**src/rtl/mem_bus_arbiter.sv**
```systemverilog
// Round-robin arbiter sharing one memory bus between instruction fetch and load/store.
// Optional bus-wait timeout enabled by defining BUS_TIMEOUT_EN.
module mem_bus_arbiter #(
    parameter int AW             = 32,
    parameter int DW             = 32,
    parameter int TIMEOUT_CYCLES = 16
) (
    input  logic          clk,
    input  logic          rst,
    input  logic          if_req,
    input  logic [AW-1:0] if_addr,
    output logic          if_ack,
    output logic [DW-1:0] if_rdata,
    input  logic          d_req,
    input  logic          d_we,
    input  logic [1:0]    d_size,
    input  logic [AW-1:0] d_addr,
    input  logic [DW-1:0] d_wdata,
    output logic          d_ack,
    output logic [DW-1:0] d_rdata,
    output logic          bus_err,
    output logic          busy,
    output logic          MREQ,
    output logic          WRITE,
    output logic [1:0]    SIZE,
    output logic [AW-1:0] BAD,
    output logic [DW-1:0] BWDT,
    input  logic [DW-1:0] BRDT,
    input  logic          ACK_n
);

    typedef enum logic [1:0] {IDLE, FETCH, DATA} state_t;
    typedef enum logic {GRANT_FETCH, GRANT_DATA} grant_t;

    state_t state;
    grant_t last_grant;
    logic   if_pend;
    logic   d_pend;
    logic   grant_if;
    logic   grant_d;
    logic   timeout;
    logic   done;

    // A requester still holds req during its own ack pulse, so that port is
    // not considered pending again until the pulse has passed.
    always_comb begin
        // NOTE: every always_comb output gets a default first so no path infers a latch.
        if_pend  = if_req && !if_ack;
        d_pend   = d_req && !d_ack;
        grant_if = 1'b0;
        grant_d  = 1'b0;
        if (if_pend && (!d_pend || last_grant == GRANT_DATA)) begin
            grant_if = 1'b1;
        end else if (d_pend) begin
            grant_d = 1'b1;
        end
    end

`ifdef BUS_TIMEOUT_EN
    localparam int CW = $clog2(TIMEOUT_CYCLES + 1);

    logic [CW-1:0] wait_cnt;

    // Held at zero while idle, so it is already clear on entry to FETCH/DATA.
    always_ff @(posedge clk) begin
        if (rst || state == IDLE) begin
            wait_cnt <= '0;
        end else if (ACK_n) begin
            wait_cnt <= wait_cnt + CW'(1);
        end
    end

    assign timeout = (state != IDLE) && ACK_n && (wait_cnt == CW'(TIMEOUT_CYCLES - 1));
`else
    assign timeout = 1'b0;
`endif

    assign done = !ACK_n || timeout;

    always_ff @(posedge clk) begin
        // NOTE: registers are written with non-blocking assignments so every
        // right-hand side sees the pre-edge value, whatever the statement order.
        if (rst) begin
            state      <= IDLE;
            last_grant <= GRANT_DATA;
            if_ack     <= 1'b0;
            if_rdata   <= '0;
            d_ack      <= 1'b0;
            d_rdata    <= '0;
            bus_err    <= 1'b0;
            busy       <= 1'b0;
            MREQ       <= 1'b0;
            WRITE      <= 1'b0;
            SIZE       <= 2'b00;
            BAD        <= '0;
            BWDT       <= '0;
        end else begin
            if_ack  <= 1'b0;
            d_ack   <= 1'b0;
            bus_err <= 1'b0;
            case (state)
                IDLE: begin
                    if (grant_if) begin
                        state      <= FETCH;
                        last_grant <= GRANT_FETCH;
                        busy       <= 1'b1;
                        MREQ       <= 1'b1;
                        WRITE      <= 1'b0;
                        SIZE       <= 2'b00;
                        BAD        <= if_addr;
                        BWDT       <= '0;
                    end else if (grant_d) begin
                        state      <= DATA;
                        last_grant <= GRANT_DATA;
                        busy       <= 1'b1;
                        MREQ       <= 1'b1;
                        WRITE      <= d_we;
                        SIZE       <= d_size;
                        BAD        <= d_addr;
                        BWDT       <= d_we ? d_wdata : '0;
                    end
                end
                FETCH, DATA: begin
                    if (done) begin
                        state   <= IDLE;
                        busy    <= 1'b0;
                        MREQ    <= 1'b0;
                        WRITE   <= 1'b0;
                        SIZE    <= 2'b00;
                        BAD     <= '0;
                        BWDT    <= '0;
                        bus_err <= timeout;
                        if (state == FETCH) begin
                            if_ack   <= 1'b1;
                            if_rdata <= timeout ? '0 : BRDT;
                        end else begin
                            d_ack   <= 1'b1;
                            d_rdata <= (timeout || d_we) ? '0 : BRDT;
                        end
                    end
                end
                default: state <= IDLE;
            endcase
        end
    end

endmodule
```
**config.mk**
```make
export PLATFORM = ihp-sg13g2
export DESIGN_NAME = mem_bus_arbiter
export DESIGN_NICKNAME = d
export VERILOG_FILES = /design/src/rtl/mem_bus_arbiter.sv
export SDC_FILE = /design/constraint.sdc
export NUM_CORES = 1
export LEC_CHECK = 0
export ABC_CLOCK_PERIOD_IN_PS = 1100
export BUFFER_PORTS_ARGS = -buffer_cell sg13g2_buf_2
export CELL_PAD_IN_SITES_DETAIL_PLACEMENT = 2
export CELL_PAD_IN_SITES_GLOBAL_PLACEMENT = 2
export CORE_ASPECT_RATIO = 0.7
export CORE_MARGIN = 24
export CORE_UTILIZATION = 29
export DETAILED_ROUTE_END_ITERATION = 7
export GPL_ROUTABILITY_DRIVEN = 0
export PLACE_DENSITY_LB_ADDON = 0.1
export SETUP_SLACK_MARGIN = 0.02
export SYNTH_ARGS = -nofsm -noshare
export SYNTH_HDL_FRONTEND = slang
export SYNTH_SLANG_ARGS = --single-unit
```
**constraint.sdc**
```tcl
create_clock -name clk -period 1.1 [get_ports clk]
set_clock_uncertainty 0.05 [all_clocks]
set_input_delay 0.22 -clock clk [delete_from_list [all_inputs] [get_ports clk]]
set_output_delay 0.22 -clock clk [all_outputs]
set_load 0.03 [all_outputs]
```
==> reports/qor.csv <==
metric,value,unit
internal power,12.6,mW
Clock Latency Late Sink,370,ps
status,finished with violations,
clk sink count,137,
Syn Inst Count,699,
vias,6495,
I/O Pins,272,
critical path cell sequence,nand2b_2 > o21ai_1 > buf_2 > buf_16 > buf_16 > mux2_1 > o21ai_1,
CTS H-tree depth,5,
top cell type's share of synthesized area,55.4,%
vias in the first global route,7408,
number of vias per cell,5.09,
max-fanout violation count,1,
Diodes inserted,0,
CP Capture Type,flip-flop,
setup TNS,-1500,ps
Yosys reg bits,137,
crit path max-delay cell type,dfrbpq_2,
Final nets,1406,
switching power,3.08,mW
f_max,853,MHz
total power,15.7,mW
GR Util All Layers,7.85,%
wire per inst,30.6,um
HP Class,in2reg,
final setup vio count,59,
Main synth FF type,dfrbpq_1,
Mapped Avg Cell Area,17.3,um2
Max Cap Viol,0,
CTS Buf Count,49,
CP Class,reg2reg,
cell area after layout,19500,um2
"Hold Vio Cnt, Final",0,
area of the multi-input gates,4080,um2
"delay-heaviest family, CP",buffers and inverters,
Comb pwr share,14.7,%
Port Buffers,270,
RSZ-0062 raised after global routing,yes,
Die Ht,219,um
initial antenna violation count,0,
CP arrival,1350,ps
Syn-to-layout area delta,61.0,%
chip width,292,um
Fillers,2610,
most numerous cell in the Yosys netlist,dfrbpq_1,
1st-iter DRT viols,208,
Sw Share,19.7,%
Clk pwr share,39.5,%
first-pass GRT wire length,56300,um
worst path bufs/invs,3,
Final ANT Viol Nets,0,
clock slew at reported path FFs,20,ps
Starting Density,29.8,%
pin count of the biggest net entering global routing,17,
Bufs on Longest Clock Path,3,
critical path launch point type,flip-flop,
CTS tree,done,
Cell variety after synth,27,
"Period Utilization, post-route",107,%
Max VDD drop,15.1,mV
most common library cells after synthesis,"137 x dfrbpq_1, 96 x inv_1, 72 x a21oi_1",
tap cells,0,
core area,40600,um2
yosys warns,1,
Reg power frac,45.8,%
WP data required,1280,ps
Worst Max-Slew Pin Slew,210,ps
register area,6720,um2
"Remaining Overflow, GRT",0,
critical path's largest stage delay,180,ps
"area leader, netlist",dfrbpq_1,
Rows,44,
post-route minimum period,1170,ps
drt total wl,39100,um
worst setup slack after layout,-71.7,ps
Lkg Pwr,1450,nW
proportion of layout cells with a drive suffix above 1,35.5,%
die area,64100,um2
failing checks,"fanout limit, setup timing",
worst-path fanout max,5,
Post-DP Area,16400,um2
Post-Syn Area,12100,um2
pwr dens,803,nW/um2
CTS root buf,buf_8,
drt drc,0,
register area share after synthesis,55.4,%
DP Wirelength,30500,um
Rel. slew slack,91.6,%
number of iterations in the first detailed-routing pass,4,
synth top area cells,"dfrbpq_1 55%, nand4_1 5.7%, a21oi_1 5.4%",
Final Max Slew Viols,0,
## stage by stage
step / util, % / instances / setup slack, ps / hold WS [ps]
after detailed placement: 40.4 / 1167 / -193 / 235
after global placement: 40.4 / 1166 / -163 / 231
after CTS: 46.0 / 1265 / -72.1 / 27.5
after global routing: 48.0 / 1277 / -144 / 23.6
final: 48.0 / 1277 / -71.7 / 56.9
after floorplan: - / 835 / 10.2 / 258
## power by group through the flow
stage	combinational [mW]	clock (mW)	sequential (mW)
2_1_floorplan	0.820	0	7.43
6_report	2.31	6.19	7.17
3_5_place_dp	1.91	0	7.23
3_3_place_gp	1.89	0	7.22
4_1_cts	2.04	6.29	7.17
5_1_grt	2.48	6.54	7.19
## cells by family after synthesis
| family | after synthesis | share of synthesized area [%] |
|---|---|---|
| and+or+nand+nor | 223 | 16.7 |
| buffers and inverters | 163 | 11.8 |
| AOI/OAI and AO/OA | 141 | 11.1 |
| DFF | 137 | 55.4 |
| muxes | 32 | 4.79 |
| other | 2 | 0.120 |
| xor gates and xnor gates | 1 | 0.120 |
## metal layers
metal   up-vias  track usage, %  part of all wire (%)  wire length, um
Metal5        -               0                     0                0
Metal4        0               0                  0.35              138
Metal3       35            11.8                    40            15800
Metal2     2968            20.5                    59            23200
Metal1     3492               -                     -                -
## cells in the final DEF (no fill, tap or decap)
master / netlist / layout
nor2b_1: 3 / 1
o21ai_1: 35 / 35
nor2b_2: 0 / 2
nand3b_1: 2 / 2
nor2_1: 7 / 7
buf_4: 5 / 10
dlygate4sd3_1: 0 / 34
mux2_1: 32 / 32
dfrbpq_2: 0 / 3
buf_1: 24 / 45
a21oi_2: 1 / 11
nand2b_1: 3 / 2
dfrbpq_1: 137 / 134
xnor2_1: 1 / 1
or2_1: 2 / 2
nand3_1: 37 / 37
tielo: 1 / 1
nand2_1: 69 / 56
a22oi_1: 31 / 31
a21o_1: 2 / 2
inv_1: 96 / 105
nand2_2: 1 / 14
buf_2: 22 / 294
tiehi: 1 / 137
nor4_2: 1 / 1
nand4_1: 64 / 64
a21oi_1: 72 / 62
buf_16: 4 / 32
nand2b_2: 0 / 1
and2_1: 34 / 34
buf_8: 12 / 85
## layout make-up
cell class | count | share of cell area, %
clock buffer | 49 | 7.71
clock inverter | 9 | 0.251
inverter | 96 | 2.68
multi-input combinational | 397 | 20.9
sequential | 137 | 34.4
tie | 138 | 5.13
timing repair buffer | 451 | 28.9
## sequential cells by signal, summed over array words and instances, names as in the netlist
register    cells
state           2
SIZE            2
if_rdata       32
d_ack           1
MREQ            1
BWDT           32
WRITE           1
last_grant      1
BAD            32
if_ack          1
d_rdata        32
## what timing repair did
action,in CTS,in global routing
setup endpoints to repair,76,124
gates resized for setup,13,85
hold buffers,34,0
hold endpoints to repair,66,0
setup buffers,6,16
pin swaps,63,52
## worst register-to-register path, stage by stage, from the launching register on
cell	delay (ps)
dfrbpq_2	180
nand2b_2	110
o21ai_1	140
buf_2	130
buf_16	90
buf_16	70
mux2_1	160
o21ai_1	100
## worst paths after layout
| path | to | cells after the start | slack [ps] | startpoint |
|---|---|---|---|---|
| worst max-delay path | BAD[10] | 7 | -70 | d_ack |
| worst min-delay path | BAD[14] | 4 | 60 | d_addr[14] |
| worst max register to register | BAD[10] | 7 | -70 | d_ack |
| worst min register to register | BAD[15] | 2 | 240 | BAD[15] |
Note: power is estimated with default switching activity, not from simulation.
